`config.mk`:
```
export PLATFORM = asap7
export DESIGN_NAME = fetch_unit
export DESIGN_NICKNAME = d
export VERILOG_FILES = /design/src/rtl/fetch_unit.sv
export SDC_FILE = /design/constraint.sdc
export NUM_CORES = 1
export LEC_CHECK = 0
export BUFFER_PORTS_ARGS = -buffer_cell BUFx2_ASAP7_75t_R
export CAP_MARGIN = 20
export CORE_MARGIN = 1
export CORE_UTILIZATION = 50
export CORNER = BC
export DETAILED_ROUTE_END_ITERATION = 8
export GPL_TIMING_DRIVEN = 1
export HOLD_SLACK_MARGIN = 6.0
export MAX_ROUTING_LAYER = M5
export PLACE_DENSITY = 0.82
export SYNTH_ARGS = -nofsm -noshare
export SYNTH_HDL_FRONTEND = slang
export SYNTH_SLANG_ARGS = --single-unit
```
`constraint.sdc`:
```
# times in ps, capacitances in fF
create_clock -name clk -period 285 [get_ports clk]
set_input_delay 14.25 -clock clk [delete_from_list [all_inputs] [get_ports clk]]
set_output_delay 14.25 -clock clk [all_outputs]
set_load 0.5 [all_outputs]
```
`src/rtl/fetch_unit.sv`:
```
// fetch_unit: RV32I instruction-fetch / PC stage with request-ready fetch handshake and retired-instruction counter.
// Ports: clk, rst_n (async, active-low); PC_next, stall from datapath; ireq/iaddr out, irdy/idata in (instruction memory);
//        PC_curr, instr, instr_valid, fetch_err, instret out.
// Macro FETCH_MISALIGN_TRAP_EN: a misaligned committed PC halts with fetch_err; otherwise the low PC bits are cleared.
module fetch_unit #(
  parameter logic [31:0] RESET_PC  = 32'h0000_0000,
  parameter logic [31:0] NOP_INSTR = 32'h0000_0013
) (
  input  logic        clk,
  input  logic        rst_n,
  input  logic [31:0] PC_next,
  input  logic        stall,
  output logic        ireq,
  output logic [31:0] iaddr,
  input  logic        irdy,
  input  logic [31:0] idata,
  output logic [31:0] PC_curr,
  output logic [31:0] instr,
  output logic        instr_valid,
  output logic        fetch_err,
  output logic [31:0] instret
);
  typedef enum logic [1:0] {FETCH, EXEC, HALT} state_t;
  state_t      state_q, state_d;
  logic [31:0] pc_q, pc_d, instr_q, instr_d, instret_q, instret_d, pc_commit;
  logic        commit, trap, fetch_done;
`ifdef FETCH_MISALIGN_TRAP_EN
  assign trap      = |PC_next[1:0];
  assign pc_commit = PC_next;
`else
  assign trap      = 1'b0;
  assign pc_commit = PC_next & ~32'h3;
`endif
  assign fetch_done = state_q == FETCH && irdy;
  assign commit     = state_q == EXEC && !stall;
  always_ff @(posedge clk or negedge rst_n) begin
    if (!rst_n) begin
      state_q   <= FETCH;
      pc_q      <= RESET_PC;
      instr_q   <= NOP_INSTR;
      instret_q <= '0;
    end else begin
      state_q   <= state_d;
      pc_q      <= pc_d;
      instr_q   <= instr_d;
      instret_q <= instret_d;
    end
  end
  always_comb begin
    state_d   = fetch_done ? EXEC : commit ? (trap ? HALT : FETCH) : state_q;
    pc_d      = commit ? pc_commit : pc_q;
    instr_d   = fetch_done ? idata : commit ? NOP_INSTR : instr_q;
    instret_d = commit ? instret_q + 32'd1 : instret_q;
  end
  // ireq is gated by rst_n so an in-flight request is abandoned the moment reset asserts.
  always_comb begin
    ireq        = rst_n && state_q == FETCH;
    iaddr       = pc_q;
    PC_curr     = pc_q;
    instr       = instr_q;
    instr_valid = state_q == EXEC;
`ifdef FETCH_MISALIGN_TRAP_EN
    fetch_err   = state_q == HALT;
`else
    fetch_err   = 1'b0;
`endif
    instret     = instret_q;
  end
endmodule

```
==> results of run 1 <==
[final timing paths]
kind,startpoint,cells after the start,endpoint
worst max-delay path,instret[3],5,instret[20]
worst min-delay path,PC_next[10],5,PC_curr[10]
worst max register to register,instret[3],5,instret[20]
worst min register to register,instret[29],1,instret[29]
max in group asynchronous,rst_n,4,instr[0]
min in group asynchronous,rst_n,4,instret[28]
[critical path, stage by stage, from the launching register on]
cell	delay, ps
DFFASRHQNx1	55
OR4x1	40
OR5x1	38
OR5x1	58
NOR2x1	27
XNOR2x2	26
[metrics by stage]
step	cell area [um^2]	cells	util, %	hold WS (ps)	power (W)
finish	93.7	928	75.7	10.6	0.00142
global route	93.7	928	75.7	9.13	0.00147
CTS	93.4	924	75.5	-12.3	0.00141
detailed placement	80.3	753	64.9	32.8	0.00106
global placement	80.3	753	64.9	32.1	0.00106
floorplan	67.5	528	-	-11.5	0.000889
[area by class of cell]
class / instances / area [um^2] / area share (%)
clock buffers: 9 / 0.919 / 0.980
clock inverters: 7 / 0.889 / 0.949
inverters: 102 / 4.46 / 4.76
multi-input cells: 178 / 18.7 / 20.0
flip-flops and latches: 95 / 36.0 / 38.4
well taps: 82 / 2.39 / 2.55
tie cells: 100 / 4.37 / 4.67
repair buffers: 355 / 26.0 / 27.7
[cell families after synthesis]
family,after synthesis
other,2
AO/OA/AOI/OAI,79
buffers and inverters,155
AND/OR/NAND/NOR,83
XOR/XNOR,16
flip-flops,95
[layout by cell type, fill, tap and decap left out, types with 6 or more instances in the layout]
cell type / Yosys / layout
XNOR2x2: 14 / 14
AO21x1: 32 / 32
BUFx4: 0 / 9
INVx1: 102 / 102
TIEHIx1: 1 / 95
OR4x1: 11 / 11
OA21x2: 6 / 6
BUFx2: 51 / 350
AO32x1: 32 / 32
AND2x2: 37 / 37
OR3x1: 11 / 11
DFFASRHQNx1: 95 / 95
NOR2x1: 8 / 8
[flip-flops by register name, indices dropped and copies added, names as in the netlist]
name,count
state_q,1
instret,32
instr,32
PC_curr,30
[repair_timing]
| action | 4_1_cts | 5_1_grt |
|---|---|---|
| gates resized for setup | 0 | 0 |
| endpoints found under the hold margin | 92 | 2 |
| hold buffers | 155 | 4 |
[metal layers]
metal,vias to the layer above,global-route usage (%)
M7,-,-
M6,0,-
M5,0,6.43
M4,144,2.14
M3,511,25.9
M2,2929,23.9
M1,2058,-
[where the power goes]
part / internal, W / total (W) / switching (W)
logic: 0.000297 / 0.000528 / 0.000231
registers: 0.000549 / 0.000606 / 0.0000578
clock network: 0.0000950 / 0.000286 / 0.000191
total: 0.000941 / 0.00142 / 0.000480
==> flow_summary.yaml, run 1 <==
status:
  status: "finished, final reports clean"
yosys:
  ys_ff_latch: 95
  synthXorXnorAreaFrac_pct: 4.11
  async_flop_share_pct: 100
  synth_comb_area_leader: "buffers and inverters"
  synth_top_area_share_pct: 57.0
  ys_types: 24
  synth_fa_ha_area_share_pct: 0
  ys_warn_count: 1
  synth_cells: 430
  synthTopCellsByArea: "DFFASRHQNx1 (57%), INVx1 (7.1%), AO32x1 (5.9%)"
  yosysSeqAreaShare_pct: 57.0
  synth_area_um2: 63.2
  avgSynthCellArea_um2: 0.147
  yosys.area_share.simple_pct: 12.5
  synthTopCellsByCount: "INVx1 (102), DFFASRHQNx1 (95), BUFx2 (51), AND2x2 (37)"
  yosysMostFrequentCell: "INVx1"
  synth_compound_area_share_pct: 13.0
  synth_ff_type: "DFFASRHQNx1"
  yosysTopAreaCell: "DFFASRHQNx1"
sta:
  setup_viol: 0
  fmax_ghz: 3.86
  timing.setup.tns_ps: 0
  fin_skew_ps: 3.38
  slew_headroom_pct: 56.8
  finalWorstSetupSlack_ps: 25.7
  hold_viol: 0
  rsz0062_at_grt: "false"
  finalMaxSlewViolations: 0
  period_share_pct: 91.0
  min_period_ps: 259
  worst_slew_pin_slew_ps: 138
routing:
  m2Wirelength_um: 523
  m4_length_um: 157
  remaining_drc_errors: 0
  ant_nets: 0
  postRouteWirelength_um: 1720
  viasPerCell: 6.08
  highest_layer: "M5"
  num_vias: 5642
  dr.pass1.iters: 3
  post_drt_wl_per_cell_um: 1.85
  wl_m3_um: 902
  drt-initial-drc-count: 186
critical_path:
  worstPathMaxFanout: 9
  cp-start-kind: "register"
  worstPathArrival_ps: 296
  r2r_slack_ps: 26
  end_kind: "register"
  worstSetupPathType: "reg -> reg"
  crit_required_ps: 322
cts:
  cts_made_buffers: 9
  cts_setup_buffers: 0
  path_clk_slew_ps: 22
  clock-root-buffer: "BUFx4"
  clockBufferDepth: 2
  cts.sinks: 95
  cts_tree: "built"
  insertion_delay_ps: 50
  cts_max_level: 3
place:
  globalplace.congestion: 0.588
  dp_worst_setup_slack_ps: 34.1
  io_buffer_count: 191
  hpwl_um: 1080
die:
  start_util_pct: 51.1
  io_pins: 199
  design.core.area_um2: 124
  die_h_um: 13.2
  design.die.area_um2: 175
  die_w_um: 13.2
  rows: 41
cells_and_area:
  area_growth_pct: 48.4
  n_fill_cell: 547
  drive_gt1_share_pct: 51.5
  layout.nets: 909
  diodes: 0
worst_hold_path:
  hp-class: "in -> reg"
power_and_ir_drop:
  cellPowerDensity_nw_per_um2: 15200
  vdd_drop_max_uv: 9580
  p_leak_nw: 43.0
run:
  drv_cap: 0
grt:
  grt_max_degree: 42
  grt_pass1_vias: 5401
  grtUsageTotal_pct: 15.5
  gr-total-overflow: 0
  grt_pass1_wl_um: 2700
Note: power is estimated with default switching activity, not from simulation.
==> inputs of run 2 (changes only) <==
GPL_TIMING_DRIVEN = 0   (was 1)
==> flow_summary.yaml, run 2 (same netlist as run 1, synthesis figures left out) <==
status:
  status: "finished, final reports clean"
cells_and_area:
  diodes: 0
  multi_input_area_um2: 18.7
  layout.nets: 964
  n_fill_cell: 516
  final_cells: 983
  final_cell_mix: "BUFx2 (406), INVx1 (102), DFFASRHQNx1 (95), TIEHIx1 (95), AND2x2 (37)"
  drive_gt1_share_pct: 54.5
  final_util_pct: 79.7
  area_growth_pct: 56.1
  regArea_um2: 36.0
  layout_commonest_cell: "BUFx2"
die:
  design.die.area_um2: 175
  die_h_um: 13.2
  start_util_pct: 51.1
  io_pins: 199
  die_w_um: 13.2
  rows: 41
  design.core.area_um2: 124
sta:
  timing.setup.tns_ps: 0
  rsz0062_at_grt: "false"
  hold_viol: 0
  period_share_pct: 87.2
  finalMaxSlewViolations: 0
  fmax_ghz: 4.03
  slew_headroom_pct: 67.2
  worst_slew_pin_slew_ps: 105
  fin_skew_ps: 3.10
  min_period_ps: 248
  setup_viol: 0
critical_path:
  worstPathMaxFanout: 7
  reg2reg_from: "instret[0]"
  end_kind: "register"
  crit_required_ps: 320
  cp-start-kind: "register"
  worstPathArrival_ps: 283
  r2r_slack_ps: 37
  worstReg2RegEnd: "instret[26]"
  worstSetupPathType: "reg -> reg"
  reg2reg_depth: 6
cts:
  cts_setup_buffers: 0
  path_clk_slew_ps: 21
  cts_max_level: 3
  cts_tree: "built"
  cts_made_buffers: 9
  cts.sinks: 95
  clockBufferDepth: 2
  clock-root-buffer: "BUFx4"
  insertion_delay_ps: 48
run:
  drv_cap: 0
grt:
  grt_pass1_vias: 5736
  grtUsageTotal_pct: 16.4
  grt_pass1_wl_um: 2860
  grt_max_degree: 35
  gr-total-overflow: 0
power_and_ir_drop:
  vdd_drop_max_uv: 10400
  cellPowerDensity_nw_per_um2: 15800
  p_leak_nw: 46.9
routing:
  postRouteWirelength_um: 1780
  post_drt_wl_per_cell_um: 1.81
  dr.pass1.iters: 4
  viasPerCell: 5.97
  remaining_drc_errors: 0
  num_vias: 5873
  drt-initial-drc-count: 154
  ant_nets: 0
place:
  globalplace.congestion: 0.588
  hpwl_um: 1130
  io_buffer_count: 191
  placed_cells: 803
worst_hold_path:
  hp-class: "in -> async"
[run 2: cell types whose count changed in the layout (fill, tap and decap cells not counted)]
cell and delta:
INVx4 -2, BUFx8 +1, BUFx2 +56, CKINVDCx5p33 -1, INVx5 -2, BUFx12 +4
BUFx3 -3, BUFx16f +2
[run 2: how the worst max path moves through the flow]
stage	start	end
after floorplan	instret[0]	instret[26]
after global placement	instret[0]	instret[26]
after detailed placement	instret[0]	instret[26]
after CTS	instret[0]	instret[26]
after global routing	instret[0]	instret[26]
final	instret[0]	instret[26]
[run 2: cell type report]
class                      count  area share (%)
sequential                    95            36.5
inverter                     102            4.53
clock inverter                 2           0.192
multi-input combinational    178            19.0
tie                          100            4.44
timing repair buffer         357            26.9
clock buffer                  14            2.06
buffer                        53            3.95
tap                           82            2.43
[run 2: power breakdown]
part,switching [W],internal [W]
clock network,0.000173,0.000191
registers,0.0000595,0.000549
logic,0.000245,0.000340
[run 2: worst max-delay path: stages, from the launching register on]
cell and delay [ps]:
DFFASRHQNx1 54, OR4x2 45, OR5x1 35, BUFx3 19, OR5x1 41, OR3x1 29, XNOR2x1 10
[run 2: repair_timing]
action | in CTS | in global routing
hold buffers | 164 | 0
endpoints found under the hold margin | 95 | 0
resized for setup | 0 | 0
[run 2: layer usage]
metal / up-vias / track usage (%) / routed length, um
M1: 2167 / - / -
M2: 3027 / 24.7 / 532
M3: 543 / 28.7 / 972
M4: 136 / 2.02 / 162
M5: 0 / 5.48 / 112
M6: 0 / - / 0
M7: - / - / 0
[run 2: per-stage QoR]
step	power, W	area (um^2)	hold WS (ps)	setup WS (ps)
finish	0.00156	98.6	7.37	36.6
CTS	0.00154	98.6	7.61	38.4
floorplan	0.000889	67.5	-11.5	54.5
global route	0.00160	98.6	7.95	31.9
global placement	0.00110	83.8	32.3	43.5
detailed placement	0.00112	84.4	32.2	42.7
